[src/rtl/fpu_issue_ctrl.sv]
// fpu_issue_ctrl: F-extension issue control covering decode, FPU start/kill, latency tracking and writeback.
// Define FPU_DIV_SQRT_EN to issue FDIV.S/FSQRT.S; otherwise both decode as illegal.
module fpu_issue_ctrl #(
   parameter int ADD_LAT  = 2,
   parameter int MUL_LAT  = 3,
   parameter int DIV_LAT  = 12,
   parameter int SQRT_LAT = 14
) (
   input  logic       clk,
   input  logic       reset_n,
   input  logic       id_valid,
   input  logic [6:0] id_opcode,
   input  logic [4:0] id_funct5,
   input  logic [4:0] id_rd,
   input  logic [4:0] id_rs1,
   input  logic [4:0] id_rs2,
   input  logic       flush,
   output logic       id_stall,
   output logic       fpu_start,
   output logic [3:0] fpu_op,
   output logic       fpu_kill,
   output logic       wb_fwrite,
   output logic       wb_xwrite,
   output logic [4:0] wb_rd,
   output logic       illegal_op,
   output logic       busy
);

   localparam logic [6:0] OPC_F_RTYPE = 7'b1010011;
   localparam logic [6:0] OPC_F_LOAD  = 7'b0000111;
   localparam logic [6:0] OPC_F_STORE = 7'b0100111;
   localparam logic [6:0] OPC_OP      = 7'b0110011;
   localparam logic [6:0] OPC_OP_IMM  = 7'b0010011;
   localparam logic [6:0] OPC_LOAD    = 7'b0000011;
   localparam logic [6:0] OPC_STORE   = 7'b0100011;
   localparam logic [6:0] OPC_BRANCH  = 7'b1100011;
   localparam logic [6:0] OPC_JALR    = 7'b1100111;

   localparam int MAX_AM = (ADD_LAT > MUL_LAT) ? ADD_LAT : MUL_LAT;
`ifdef FPU_DIV_SQRT_EN
   localparam int MAX_DS  = (DIV_LAT > SQRT_LAT) ? DIV_LAT : SQRT_LAT;
   localparam int MAX_LAT = (MAX_AM > MAX_DS) ? MAX_AM : MAX_DS;
`else
   localparam int MAX_LAT = MAX_AM;
`endif
   localparam int CW = $clog2(MAX_LAT + 1);

   typedef enum logic [1:0] {
      S_IDLE = 2'd0,
      S_EXEC = 2'd1,
      S_WB   = 2'd2
   } state_t;

   // Codes 3 and 6 are never decoded unless div/sqrt is enabled, so truncation there is harmless.
   function automatic logic [CW-1:0] lat_of(input logic [3:0] code);
      case (code)
         4'd0, 4'd1: lat_of = CW'(ADD_LAT);
         4'd2:       lat_of = CW'(MUL_LAT);
         4'd3:       lat_of = CW'(DIV_LAT);
         4'd6:       lat_of = CW'(SQRT_LAT);
         default:    lat_of = CW'(1);
      endcase
   endfunction

   function automatic logic uses_int_rs1(input logic [6:0] opc, input logic [4:0] f5);
      case (opc)
         OPC_OP, OPC_OP_IMM, OPC_LOAD, OPC_STORE, OPC_BRANCH, OPC_JALR,
         OPC_F_LOAD, OPC_F_STORE: uses_int_rs1 = 1'b1;
         OPC_F_RTYPE:             uses_int_rs1 = (f5 == 5'b11010) || (f5 == 5'b11110);
         default:                 uses_int_rs1 = 1'b0;
      endcase
   endfunction

   function automatic logic uses_int_rs2(input logic [6:0] opc);
      case (opc)
         OPC_OP, OPC_STORE, OPC_BRANCH: uses_int_rs2 = 1'b1;
         default:                       uses_int_rs2 = 1'b0;
      endcase
   endfunction

   state_t          state_q, state_d;
   logic [CW-1:0]   cnt_q, cnt_d;
   logic [4:0]      pend_rd_q, pend_rd_d;
   logic            pend_int_q, pend_int_d;
   logic            fpu_start_q, fpu_start_d;
   logic [3:0]      fpu_op_q, fpu_op_d;
   logic            fpu_kill_q, fpu_kill_d;
   logic            wb_fwrite_q, wb_fwrite_d;
   logic            wb_xwrite_q, wb_xwrite_d;
   logic [4:0]      wb_rd_q, wb_rd_d;
   logic            illegal_op_q, illegal_op_d;
   logic            busy_q, busy_d;

   logic [3:0]      dec_code_s;
   logic            dec_frtype_s, dec_fpu_s, dec_ill_s, dec_fmvsx_s, dec_int_tgt_s;
   logic            raw_fp_s, raw_int_s, waw_s, struct_s, stall_s, issue_s;

   // Instruction decode: FPU op code, illegal funct5 and fmv.s.x detection.
   always_comb begin
      dec_code_s   = 4'd0;
      dec_fpu_s    = 1'b0;
      dec_ill_s    = 1'b0;
      dec_fmvsx_s  = 1'b0;
      dec_frtype_s = (id_opcode == OPC_F_RTYPE);
      if (dec_frtype_s) begin
         dec_fpu_s = 1'b1;
         case (id_funct5)
            5'b00000: dec_code_s = 4'd0;
            5'b00001: dec_code_s = 4'd1;
            5'b00010: dec_code_s = 4'd2;
            5'b00100: dec_code_s = 4'd4;
            5'b00101: dec_code_s = 4'd5;
            5'b10100: dec_code_s = 4'd7;
            5'b11000: dec_code_s = 4'd8;
            5'b11010: dec_code_s = 4'd9;
`ifdef FPU_DIV_SQRT_EN
            5'b00011: dec_code_s = 4'd3;
            5'b01011: dec_code_s = 4'd6;
`endif
            5'b11100: dec_fpu_s = 1'b0;
            5'b11110: begin
               dec_fpu_s   = 1'b0;
               dec_fmvsx_s = 1'b1;
            end
            default: begin
               dec_fpu_s = 1'b0;
               dec_ill_s = 1'b1;
            end
         endcase
      end else begin
         dec_fpu_s = 1'b0;
      end
      dec_int_tgt_s = dec_fpu_s && ((dec_code_s == 4'd7) || (dec_code_s == 4'd8));
   end

   // Hazards against the single pending destination; it stays pending through the WB cycle.
   always_comb begin
      struct_s  = dec_fpu_s && (state_q == S_EXEC);
      raw_fp_s  = !pend_int_q &&
                  ((dec_frtype_s && ((id_rs1 == pend_rd_q) || (id_rs2 == pend_rd_q))) ||
                   ((id_opcode == OPC_F_STORE) && (id_rs2 == pend_rd_q)));
      raw_int_s = pend_int_q && (pend_rd_q != 5'd0) &&
                  ((uses_int_rs1(id_opcode, id_funct5) && (id_rs1 == pend_rd_q)) ||
                   (uses_int_rs2(id_opcode) && (id_rs2 == pend_rd_q)));
      waw_s     = !pend_int_q && (id_rd == pend_rd_q) &&
                  ((id_opcode == OPC_F_LOAD) || dec_fmvsx_s || (dec_fpu_s && !dec_int_tgt_s));
      stall_s   = id_valid && (state_q != S_IDLE) && !dec_ill_s &&
                  (struct_s || raw_fp_s || raw_int_s || waw_s);
      issue_s   = id_valid && dec_fpu_s && !stall_s && !flush && (state_q != S_EXEC);
   end

   // Next-state, latency counter and registered-output computation.
   always_comb begin
      state_d      = state_q;
      cnt_d        = cnt_q;
      pend_rd_d    = pend_rd_q;
      pend_int_d   = pend_int_q;
      fpu_op_d     = fpu_op_q;
      wb_rd_d      = wb_rd_q;
      fpu_start_d  = 1'b0;
      fpu_kill_d   = 1'b0;
      wb_fwrite_d  = 1'b0;
      wb_xwrite_d  = 1'b0;
      illegal_op_d = id_valid && dec_ill_s && !flush;
      busy_d       = (state_q != S_IDLE);
      if (flush) begin
         state_d    = S_IDLE;
         cnt_d      = '0;
         fpu_kill_d = (state_q != S_IDLE);
      end else begin
         case (state_q)
            S_IDLE: state_d = S_IDLE;
            S_EXEC: begin
               cnt_d = cnt_q - CW'(1);
               if (cnt_q == CW'(1)) begin
                  state_d = S_WB;
               end else begin
                  state_d = S_EXEC;
               end
            end
            S_WB: begin
               wb_fwrite_d = !pend_int_q;
               wb_xwrite_d = pend_int_q;
               wb_rd_d     = pend_rd_q;
               state_d     = S_IDLE;
               cnt_d       = '0;
            end
            default: begin
               state_d = S_IDLE;
               cnt_d   = '0;
            end
         endcase
         if (issue_s) begin
            fpu_start_d = 1'b1;
            fpu_op_d    = dec_code_s;
            pend_rd_d   = id_rd;
            pend_int_d  = dec_int_tgt_s;
            cnt_d       = lat_of(dec_code_s) - CW'(1);
            if (lat_of(dec_code_s) == CW'(1)) begin
               state_d = S_WB;
            end else begin
               state_d = S_EXEC;
            end
         end else begin
            fpu_start_d = 1'b0;
         end
      end
   end

   // State, pending-register and output flops.
   always_ff @(posedge clk or negedge reset_n) begin
      if (!reset_n) begin
         state_q      <= S_IDLE;
         cnt_q        <= '0;
         pend_rd_q    <= 5'd0;
         pend_int_q   <= 1'b0;
         fpu_start_q  <= 1'b0;
         fpu_op_q     <= 4'd0;
         fpu_kill_q   <= 1'b0;
         wb_fwrite_q  <= 1'b0;
         wb_xwrite_q  <= 1'b0;
         wb_rd_q      <= 5'd0;
         illegal_op_q <= 1'b0;
         busy_q       <= 1'b0;
      end else begin
         state_q      <= state_d;
         cnt_q        <= cnt_d;
         pend_rd_q    <= pend_rd_d;
         pend_int_q   <= pend_int_d;
         fpu_start_q  <= fpu_start_d;
         fpu_op_q     <= fpu_op_d;
         fpu_kill_q   <= fpu_kill_d;
         wb_fwrite_q  <= wb_fwrite_d;
         wb_xwrite_q  <= wb_xwrite_d;
         wb_rd_q      <= wb_rd_d;
         illegal_op_q <= illegal_op_d;
         busy_q       <= busy_d;
      end
   end

   assign id_stall   = stall_s;
   assign fpu_start  = fpu_start_q;
   assign fpu_op     = fpu_op_q;
   assign fpu_kill   = fpu_kill_q;
   assign wb_fwrite  = wb_fwrite_q;
   assign wb_xwrite  = wb_xwrite_q;
   assign wb_rd      = wb_rd_q;
   assign illegal_op = illegal_op_q;
   assign busy       = busy_q;

endmodule

[config.mk]
export PLATFORM = asap7
export DESIGN_NAME = fpu_issue_ctrl
export DESIGN_NICKNAME = d
export VERILOG_FILES = /design/src/rtl/fpu_issue_ctrl.sv
export SDC_FILE = /design/constraint.sdc
export NUM_CORES = 1
export LEC_CHECK = 0
export BUFFER_PORTS_ARGS = -buffer_cell BUFx4_ASAP7_75t_R
export CORE_UTILIZATION = 55
export CORNER = TC
export CTS_CLUSTER_DIAMETER = 25
export CTS_CLUSTER_SIZE = 14
export DETAILED_ROUTE_END_ITERATION = 8
export PLACE_DENSITY = 0.82
export SLEW_MARGIN = 5
export SYNTH_ARGS = -nofsm -noshare
export SYNTH_HDL_FRONTEND = slang
export SYNTH_SLANG_ARGS = --single-unit
export TNS_END_PERCENT = 1
[constraint.sdc]
# times in ps, capacitances in fF
create_clock -name clk -period 485 [get_ports clk]
set_clock_uncertainty 15 [all_clocks]
set_input_delay 145.5 -clock clk [delete_from_list [all_inputs] [get_ports clk]]
set_output_delay 145.5 -clock clk [all_outputs]
set_load 0.5 [all_outputs]
==> flow_summary.yaml, run 1 <==
status:
  outcome: "finished with violations"
  failed_checks: "negative setup slack"
detailed_routing:
  drtPass1Iterations: 4
  via_count: 2126
  drc: 0
  viasPerCell: 6.040
  drt-total-wl_um: 511
  avgRoutedWirePerCell_um: 1.452
  drt_iter0_drc: 38
  ant_nets: 0
synth:
  synthCells: 205
  synth_xor_area_share_pct: 7.914
  synthTopCellsByArea: "DFFASRHQNx1 36%, XOR2x2 7.3%, NOR2x1 6.3%"
  synth-simple-area-share_pct: 25.84
  ys_seq_area_share_pct: 35.97
  ys_dominant_reg_cell: "DFFASRHQNx1"
  ys_seq_elements: 25
  synth_fa_ha_area_share_pct: 0
  synth_top_cell_by_area: "DFFASRHQNx1"
  ys_warn_count: 1
  yosysTopAreaCellShare_pct: 35.97
  synth_cell_types: 33
  synth-async-reset-ratio_pct: 100.0
  synth_area_per_cell_um2: 0.1285
  synth_comb_area_leader: "simple AND/OR/NAND/NOR gates"
  syn_area_um2: 26.35
  synth-compound-area-share_pct: 20.70
timing:
  whs_ps: 52.56
  tightest_slew_ps: 97.24
  setup_violations: 1
  relSlewSlack_pct: 69.61
  rsz0062_at_grt: "true"
  slew_viol_final: 0
  min_period_over_period_pct: 103.6
  fin_crit_ps: 502.6
  timing.fmax_mhz: 1990
  hold_violations: 0
  setup_ws_ps: -17.61
global_route:
  grt_usage_pct: 8.235
  grt_pass1_vias: 2032
  grt_max_degree: 26
  grt_pass1_wl_um: 844
  gr-total-overflow: 0
floorplanning:
  die_w_um: 8.921
  rows: 25
  core_um2: 46.29
  die_h_um: 8.921
  dieArea_um2: 79.58
  initial_utilization_pct: 56.91
  ios: 47
layout:
  fin_util_pct: 80.35
  multi_input_area_um2: 14.65
  final_nets: 334
  diodes: 0
  layout-drive-gt1-share_pct: 45.36
  syn_to_final_growth_pct: 41.17
  stdcell_count: 352
  fillers: 253
  register_area_um2: 9.477
hold_path:
  min_path_type: "reg -> reg"
setup_path:
  worstPathMaxFanout: 5
  end_kind: "primary output"
  worstPathArrival_ps: 342
  worstSetupPathType: "in -> out"
  critPathRequiredTime_ps: 325
  cp-start-kind: "input port"
cts:
  numCtsBuffers: 3
  clock_path_buffers: 2
  cts.reportedPaths.clkPinSlew_ps: 39
  cts_hold_buf: 0
  root_buffer: "BUFx2"
  cts_tree: "done"
  clkLatencyLatePin_ps: 50
  cts_max_level: 1
  clock_sinks: 25
power_and_ir_drop:
  power_uw: 98.39
  p_per_area_nw_per_um2: 2645
  max-vdd-ir-drop_uv: 767.1
  leakage_uw: 0.03389
placed_design:
  dpl.hpwl_um: 410.4
  gp_congestion: 0.5078
  pre_cts_ws_ps: -31.83
  dp_cells: 342
  port_buffers: 46
flow_run:
  maxCapViolations: 0
==> area by class of cell <==
class | count | area share, %
Multi-Input combinational cell | 135 | 39.40
Sequential cell | 25 | 25.48
Timing Repair Buffer | 80 | 23.40
Inverter | 33 | 4.077
Tap cell | 50 | 3.920
Tie cell | 25 | 2.940
Clock buffer | 4 | 0.7840
==> final timing paths <==
check,start,end,slack (ps),cells after the start
worst max-delay path,id_opcode[4],id_stall,-18,8
worst min-delay path,fpu_op[1],fpu_op[1],53,2
worst max register to register,pend_rd_q[0],fpu_op[2],105,9
worst min register to register,fpu_op[1],fpu_op[1],53,2
max in group asynchronous,reset_n,cnt_q[1],350,1
min in group asynchronous,reset_n,pend_rd_q[3],80,1
==> power by group <==
part / switching [uW] / leakage (uW) / internal (uW)
Sequential: 0.884 / 0.00397 / 39.0
Combinational: 13.3 / 0.0296 / 19.5
Clock: 17.3 / 0.000273 / 8.44
==> registers in the layout, indices dropped and copies added (netlist names), 2 cells and up <==
name / cells
cnt_q: 2
wb_rd: 5
fpu_op: 4
state_q: 2
pend_rd_q: 5
==> metal layers <==
metal	track usage, %	vias to the layer above	routed length, um
M7	0	-	0
M6	0	0	0
M5	4.011	0	29
M4	1.889	28	48
M3	17.17	130	259
M2	17.01	1107	173
M1	-	861	-
==> worst max-delay path, stage by stage <==
cell and delay, ps:
BUFx12f 12, AND2x4 17, AND4x2 42, OA31x2 33
AO211x2 28, AOI211x1 23, NOR2x1 21, BUFx4f 20
==> timing repair <==
item	CTS	global route
pin swaps	18	10
setup buffers	2	4
endpoints found under the setup margin	1	1
resized for setup	31	7
==> through the flow <==
stage | setup TNS (ps) | area, um^2
6_report | -17.61 | 37.19
3_3_place_gp | -30.30 | 35.20
3_5_place_dp | -31.83 | 35.20
4_1_cts | -16.67 | 36.57
2_1_floorplan | 0 | 27.40
5_1_grt | -22.31 | 37.19
==> kinds of logic after synthesis <==
| logic type | after synthesis |
|---|---|
| compound gates | 48 |
| xor+xnor | 13 |
| flops | 25 |
| buf+inv | 44 |
| other cells | 1 |
| simple gates | 74 |
==> placed cells by master, fill, tap and decap left out, drive strengths merged <==
master,Yosys,final
AND3,12,12
OR5,2,2
OR4,1,1
AND5,2,2
AND2,10,10
INV,33,33
XOR2,12,12
AND4,9,9
DFFASRHQN,25,25
NOR2,19,19
AOI211,2,2
OA31,1,1
AOI21,3,3
TIEHI,1,25
XNOR2,1,1
NAND2,11,11
AO32,4,4
OA22,1,1
OA211,6,6
OR3,8,8
BUF,11,84
OAI21,3,3
AOI22,1,1
AO21,15,15
OA21,10,10
AO211,1,1
AO33,1,1
==> synthesized netlist by cell type (all sizes together), types with 2 or more instances <==
library cell and n:
OR5 2, AND3 12, OR3 8, AO21 15, AOI211 2, AND4 9, OAI21 3, DFFASRHQN 25
BUF 11, XOR2 12, OA211 6, AOI21 3, INV 33, NAND2 11, NOR2 19, AND2 10
AO32 4, OA21 10, AND5 2
Note: power is estimated with default switching activity, not from simulation.
==> run 2, diff against run 1 <==
Settings changed: CORE_MARGIN set to 1, CTS_CLUSTER_DIAMETER 25 to 30, SETUP_SLACK_MARGIN set to 20.0.
==> run 2 against run 1 <==
The run still ends with negative setup slack unresolved. Flip-flop and latch count did not move. Cell area grew 1.8%. Final cell count rose by 2.0%. Highest routed layer unchanged. First-iteration DRC count fell by 24%. Clock-buffer cell count is the same. Non-clock buffer count is 7 higher. Largest cell class unchanged. Combinational power is 3% higher.
==> flow_summary.yaml, run 2 (synthesized netlist as in run 1, its figures left out) <==
cts:
  cts_max_level: 1
  cts.reportedPaths.clkPinSlew_ps: 39
  cts_tree: "done"
  clock_sinks: 25
  numCtsBuffers: 3
  clock_path_buffers: 2
  root_buffer: "BUFx2"
  clkLatencyLatePin_ps: 49
power_and_ir_drop:
  switching_share_pct: 31.67
  max-vdd-ir-drop_uv: 906.5
  pwr-share-clk_pct: 25.7
  leakage_uw: 0.03540
  power_uw: 98.89
  pwr-share-comb_pct: 34.2
  p_per_area_nw_per_um2: 2613
  internal-power_uw: 67.53
  seqPwrFrac_pct: 40.1
  power_switching_uw: 31.32
setup_path:
  critPathRequiredTime_ps: 325
  worstPathArrival_ps: 343
  worstPathCellList: "BUFx12f > AND2x4 > AND4x2 > OA31x2 > AO211x2 > AOI211x1 > NOR2x1 > BUFx4f"
  end_kind: "primary output"
  cp-start-kind: "input port"
  crit_slowest_cell: "AND4x2"
  critPathTopFamily: "compound AO/OA/AOI/OAI gates"
  worstSetupPathType: "in -> out"
  max_stage_delay_ps: 42
  path_buf_inv: 2
  worstPathMaxFanout: 5
layout:
  final_common_cell: "BUFx3"
  fin_util_pct: 81.76
  diodes: 0
  fillers: 242
  most-common-layout-cells: "37 x BUFx3, 29 x INVx1, 25 x DFFASRHQNx1, 25 x TIEHIx1, 25 x BUFx4"
  final_nets: 341
  layout-drive-gt1-share_pct: 46.28
  stdcell_count: 359
  syn_to_final_growth_pct: 43.66
flow_run:
  maxCapViolations: 0
timing:
  slew_viol_final: 0
  fin_crit_ps: 503.1
  hold_violations: 0
  relSlewSlack_pct: 69.85
  tightest_slew_ps: 96.48
  min_period_over_period_pct: 103.7
  rsz0062_at_grt: "true"
  tns_ps: -18.09
  timing.fmax_mhz: 1988
  setup_ws_ps: -18.09
  setup_violations: 1
detailed_routing:
  viasPerCell: 6.075
  drt_iter0_drc: 29
  via_count: 2181
  drc: 0
  drt-total-wl_um: 545
  avgRoutedWirePerCell_um: 1.518
  drtPass1Iterations: 3
  ant_nets: 0
placed_design:
  port_buffers: 46
  dpl.hpwl_um: 434.3
  pre_cts_ws_ps: -35.20
  gp_congestion: 0.5008
  dp_cells: 345
global_route:
  use_m3_pct: 19.64
  grt_busiest_layer: "M3"
  grt.m2_usage_pct: 17.72
  grt_max_degree: 26
  grtUsagem4_pct: 1.679
  grt_pass1_wl_um: 909
  grt_pass1_vias: 2150
  gr-total-overflow: 0
  grt_usage_pct: 8.810
floorplanning:
  die_w_um: 8.921
  die_h_um: 8.921
  dieArea_um2: 79.58
  initial_utilization_pct: 56.91
  rows: 25
  core_um2: 46.29
  ios: 47
hold_path:
  min_path_type: "reg -> reg"
status:
  outcome: "finished with violations"
  failed_checks: "negative setup slack"
[run 2: metal layers]
metal / vias to the layer above / part of all wire, % / routed length [um]
M2: 1171 / 32 / 176
M1: 875 / - / -
M7: - / 0 / 0
M3: 108 / 55 / 299
M6: 0 / 0 / 0
M5: 0 / 4.2 / 23
M4: 27 / 8.4 / 46
[run 2: worst reg2reg max path, stage by stage, from the launching register on]
cell and delay, ps:
DFFASRHQNx1 89, XOR2x2 46, AND4x1 34, AO32x1 28, AO32x1 29, AOI211x1 17, OA21x2 39, BUFx3 35
NOR2x1 17, AO21x1 19
[run 2: repair_timing]
action | 4_1_cts | 5_1_grt
resized for setup | 35 | 2
hold buffers | 0 | 0
setup endpoints to repair | 1 | 1
pin swaps | 17 | 4
setup buffers | 2 | 8
[run 2: cell type report]
cell class / instances / area, um^2 / share of cell area [%]
multi-input combinational: 135 / 14.54 / 38.41
sequential: 25 / 9.477 / 25.04
timing repair buffer: 87 / 9.462 / 25.00
inverter: 33 / 1.531 / 4.045
tap: 50 / 1.458 / 3.852
tie: 25 / 1.094 / 2.889
clock buffer: 4 / 0.2916 / 0.7704
[run 2: worst paths after layout]
kind | startpoint | to | slack (ps) | cells after the start
max reg2reg | pend_rd_q[1] | pend_rd_q[1] | 106 | 9
max | id_opcode[6] | id_stall | -18 | 8
min | state_q[0] | busy | 52 | 1
min in group asynchronous | reset_n | pend_rd_q[3] | 81 | 1
min reg2reg | state_q[0] | busy | 52 | 1
max in group asynchronous | reset_n | fpu_op[1] | 348 | 1
[run 2: power by group through the flow]
stage	combinational, uW	sequential (uW)	clock (uW)
after floorplan	15.1	40.8	0
after global placement	29.3	41.6	0
after detailed placement	29.5	41.6	0
after CTS	31.6	40.1	25.5
after global routing	35.2	39.7	27.4
final	33.8	39.7	25.4
[run 2: per-stage QoR]
| step | hold WS, ps | area, um^2 |
|---|---|---|
| floorplan | 48.33 | 27.70 |
| global placement | 53.77 | 35.44 |
| detailed placement | 53.77 | 35.44 |
| CTS | 52.23 | 36.80 |
| global route | 56.63 | 37.85 |
| finish | 52.31 | 37.85 |
==> run 3, diff against run 2 <==
Settings changed: PLACE_DENSITY 0.82 to 0.86.
==> run 3 against run 2 <==
The flow still finishes with violations (negative setup slack). Clock power is essentially flat. Setup slack lost 1.2 ps. First-iteration DRC count grew 21%. Non-clock buffer count shrank 5. Critical path type unchanged. Worst hold slack lost 0.11 ps. Sequential share of layout area grew 0.38 points. Utilization shrank 1.2 points. Die area is the same.
==> flow_summary.yaml, run 3 (synthesized netlist as in run 1, its figures left out) <==
setup_path:
  cp-start-kind: "input port"
  worstSetupPathType: "in -> out"
  worstPathArrival_ps: 344
  reg2reg_slack_ps: 102
  worstPathMaxFanout: 5
  critPathRequiredTime_ps: 325
  end_kind: "primary output"
detailed_routing:
  via_count: 2157
  avgRoutedWirePerCell_um: 1.452
  drtPass1Iterations: 2
  drt-total-wl_um: 514
  drc: 0
  viasPerCell: 6.093
  drt_iter0_drc: 35
  wl_m2_um: 184
  wl_m4_um: 46
  ant_nets: 0
  m3_length_um: 261
floorplanning:
  initial_utilization_pct: 56.91
  core_um2: 46.29
  rows: 25
  die_w_um: 8.921
  dieArea_um2: 79.58
  die_h_um: 8.921
  ios: 47
placed_design:
  gp_congestion: 0.4951
  pre_cts_ws_ps: -33.64
  dpl.hpwl_um: 410.6
  port_buffers: 46
timing:
  min_period_over_period_pct: 104.0
  setup_ws_ps: -19.28
  hold_violations: 0
  timing.fmax_mhz: 1983
  rsz0062_at_grt: "true"
  slew_viol_final: 0
  setup_violations: 1
  whs_ps: 52.20
  tightest_slew_ps: 96.55
  relSlewSlack_pct: 69.83
  fin_crit_ps: 504.3
cts:
  numCtsBuffers: 3
  cts_max_level: 1
  root_buffer: "BUFx2"
  clock_path_buffers: 2
  cts_tree: "done"
  cts.reportedPaths.clkPinSlew_ps: 38
  cts_hold_buf: 0
  clkLatencyLatePin_ps: 50
  clock_sinks: 25
layout:
  layout-drive-gt1-share_pct: 46.05
  fin_util_pct: 80.54
  fillers: 238
  diodes: 0
  final_common_cell: "BUFx3"
  most-common-layout-cells: "34 x BUFx3, 28 x INVx1, 27 x BUFx4"
  syn_to_final_growth_pct: 41.51
  final_nets: 336
global_route:
  grt_pass1_vias: 2064
  grt_usage_pct: 8.327
  grt_pass1_wl_um: 871
  gr-total-overflow: 0
  grt_max_degree: 26
power_and_ir_drop:
  p_per_area_nw_per_um2: 2631
  power_uw: 98.09
  max-vdd-ir-drop_uv: 730.7
  leakage_uw: 0.03434
flow_run:
  maxCapViolations: 0
status:
  failed_checks: "negative setup slack"
  outcome: "finished with violations"
hold_path:
  min_path_type: "reg -> reg"
[run 3: path summary, 6_finish.rpt]
kind	startpoint	endpoint	cells after the start
max	id_funct5[1]	id_stall	7
min	state_q[0]	busy	1
max reg2reg	pend_rd_q[2]	state_q[0]	10
min reg2reg	state_q[0]	busy	1
max in group asynchronous	reset_n	pend_int_q	1
min in group asynchronous	reset_n	pend_rd_q[3]	1
[run 3: per-stage QoR]
stage          instance area [um^2]  TNS, ps  instances
6_report                      37.28   -19.28        354
5_1_grt                       37.28   -25.90        354
3_3_place_gp                  35.30   -30.08        344
2_1_floorplan                 27.70        0        229
3_5_place_dp                  35.30   -33.64        344
4_1_cts                       36.52   -17.23        349
[run 3: routing by layer]
layer,share of wire [%],global-route usage (%),vias to the layer above
M1,-,-,865
M4,8.9,1.522,25
M5,4.3,3.132,0
M2,36,17.87,1149
M6,0,0,0
M3,51,17.78,118
M7,0,0,-
[run 3: power by group]
part           internal (uW)  switching, uW
logic                   19.3           13.2
clock network           8.44           17.2
registers               39.0          0.910
[run 3: what timing repair did]
| action | in CTS | in global routing |
|---|---|---|
| setup endpoints to repair | 1 | 1 |
| setup buffers | 1 | 5 |
| gates resized for setup | 33 | 3 |
| gates cloned | 0 | 0 |
| pin swaps | 19 | 3 |
[run 3: worst max-delay path, stage by stage]
cell and delay, ps:
BUFx4 26, BUFx3 23, OR3x1 33, OA211x2 39
OR3x1 35, NOR2x1 19, BUFx4f 21
[run 3: layout make-up]
type / count / area, um^2 / area share, %
Inverter: 33 / 1.531 / 4.106
Timing Repair Buffer: 82 / 8.879 / 23.82
Multi-Input combinational cell: 135 / 14.55 / 39.03
Tie cell: 25 / 1.094 / 2.933
Tap cell: 50 / 1.458 / 3.911
Sequential cell: 25 / 9.477 / 25.42
Clock buffer: 4 / 0.2916 / 0.7822
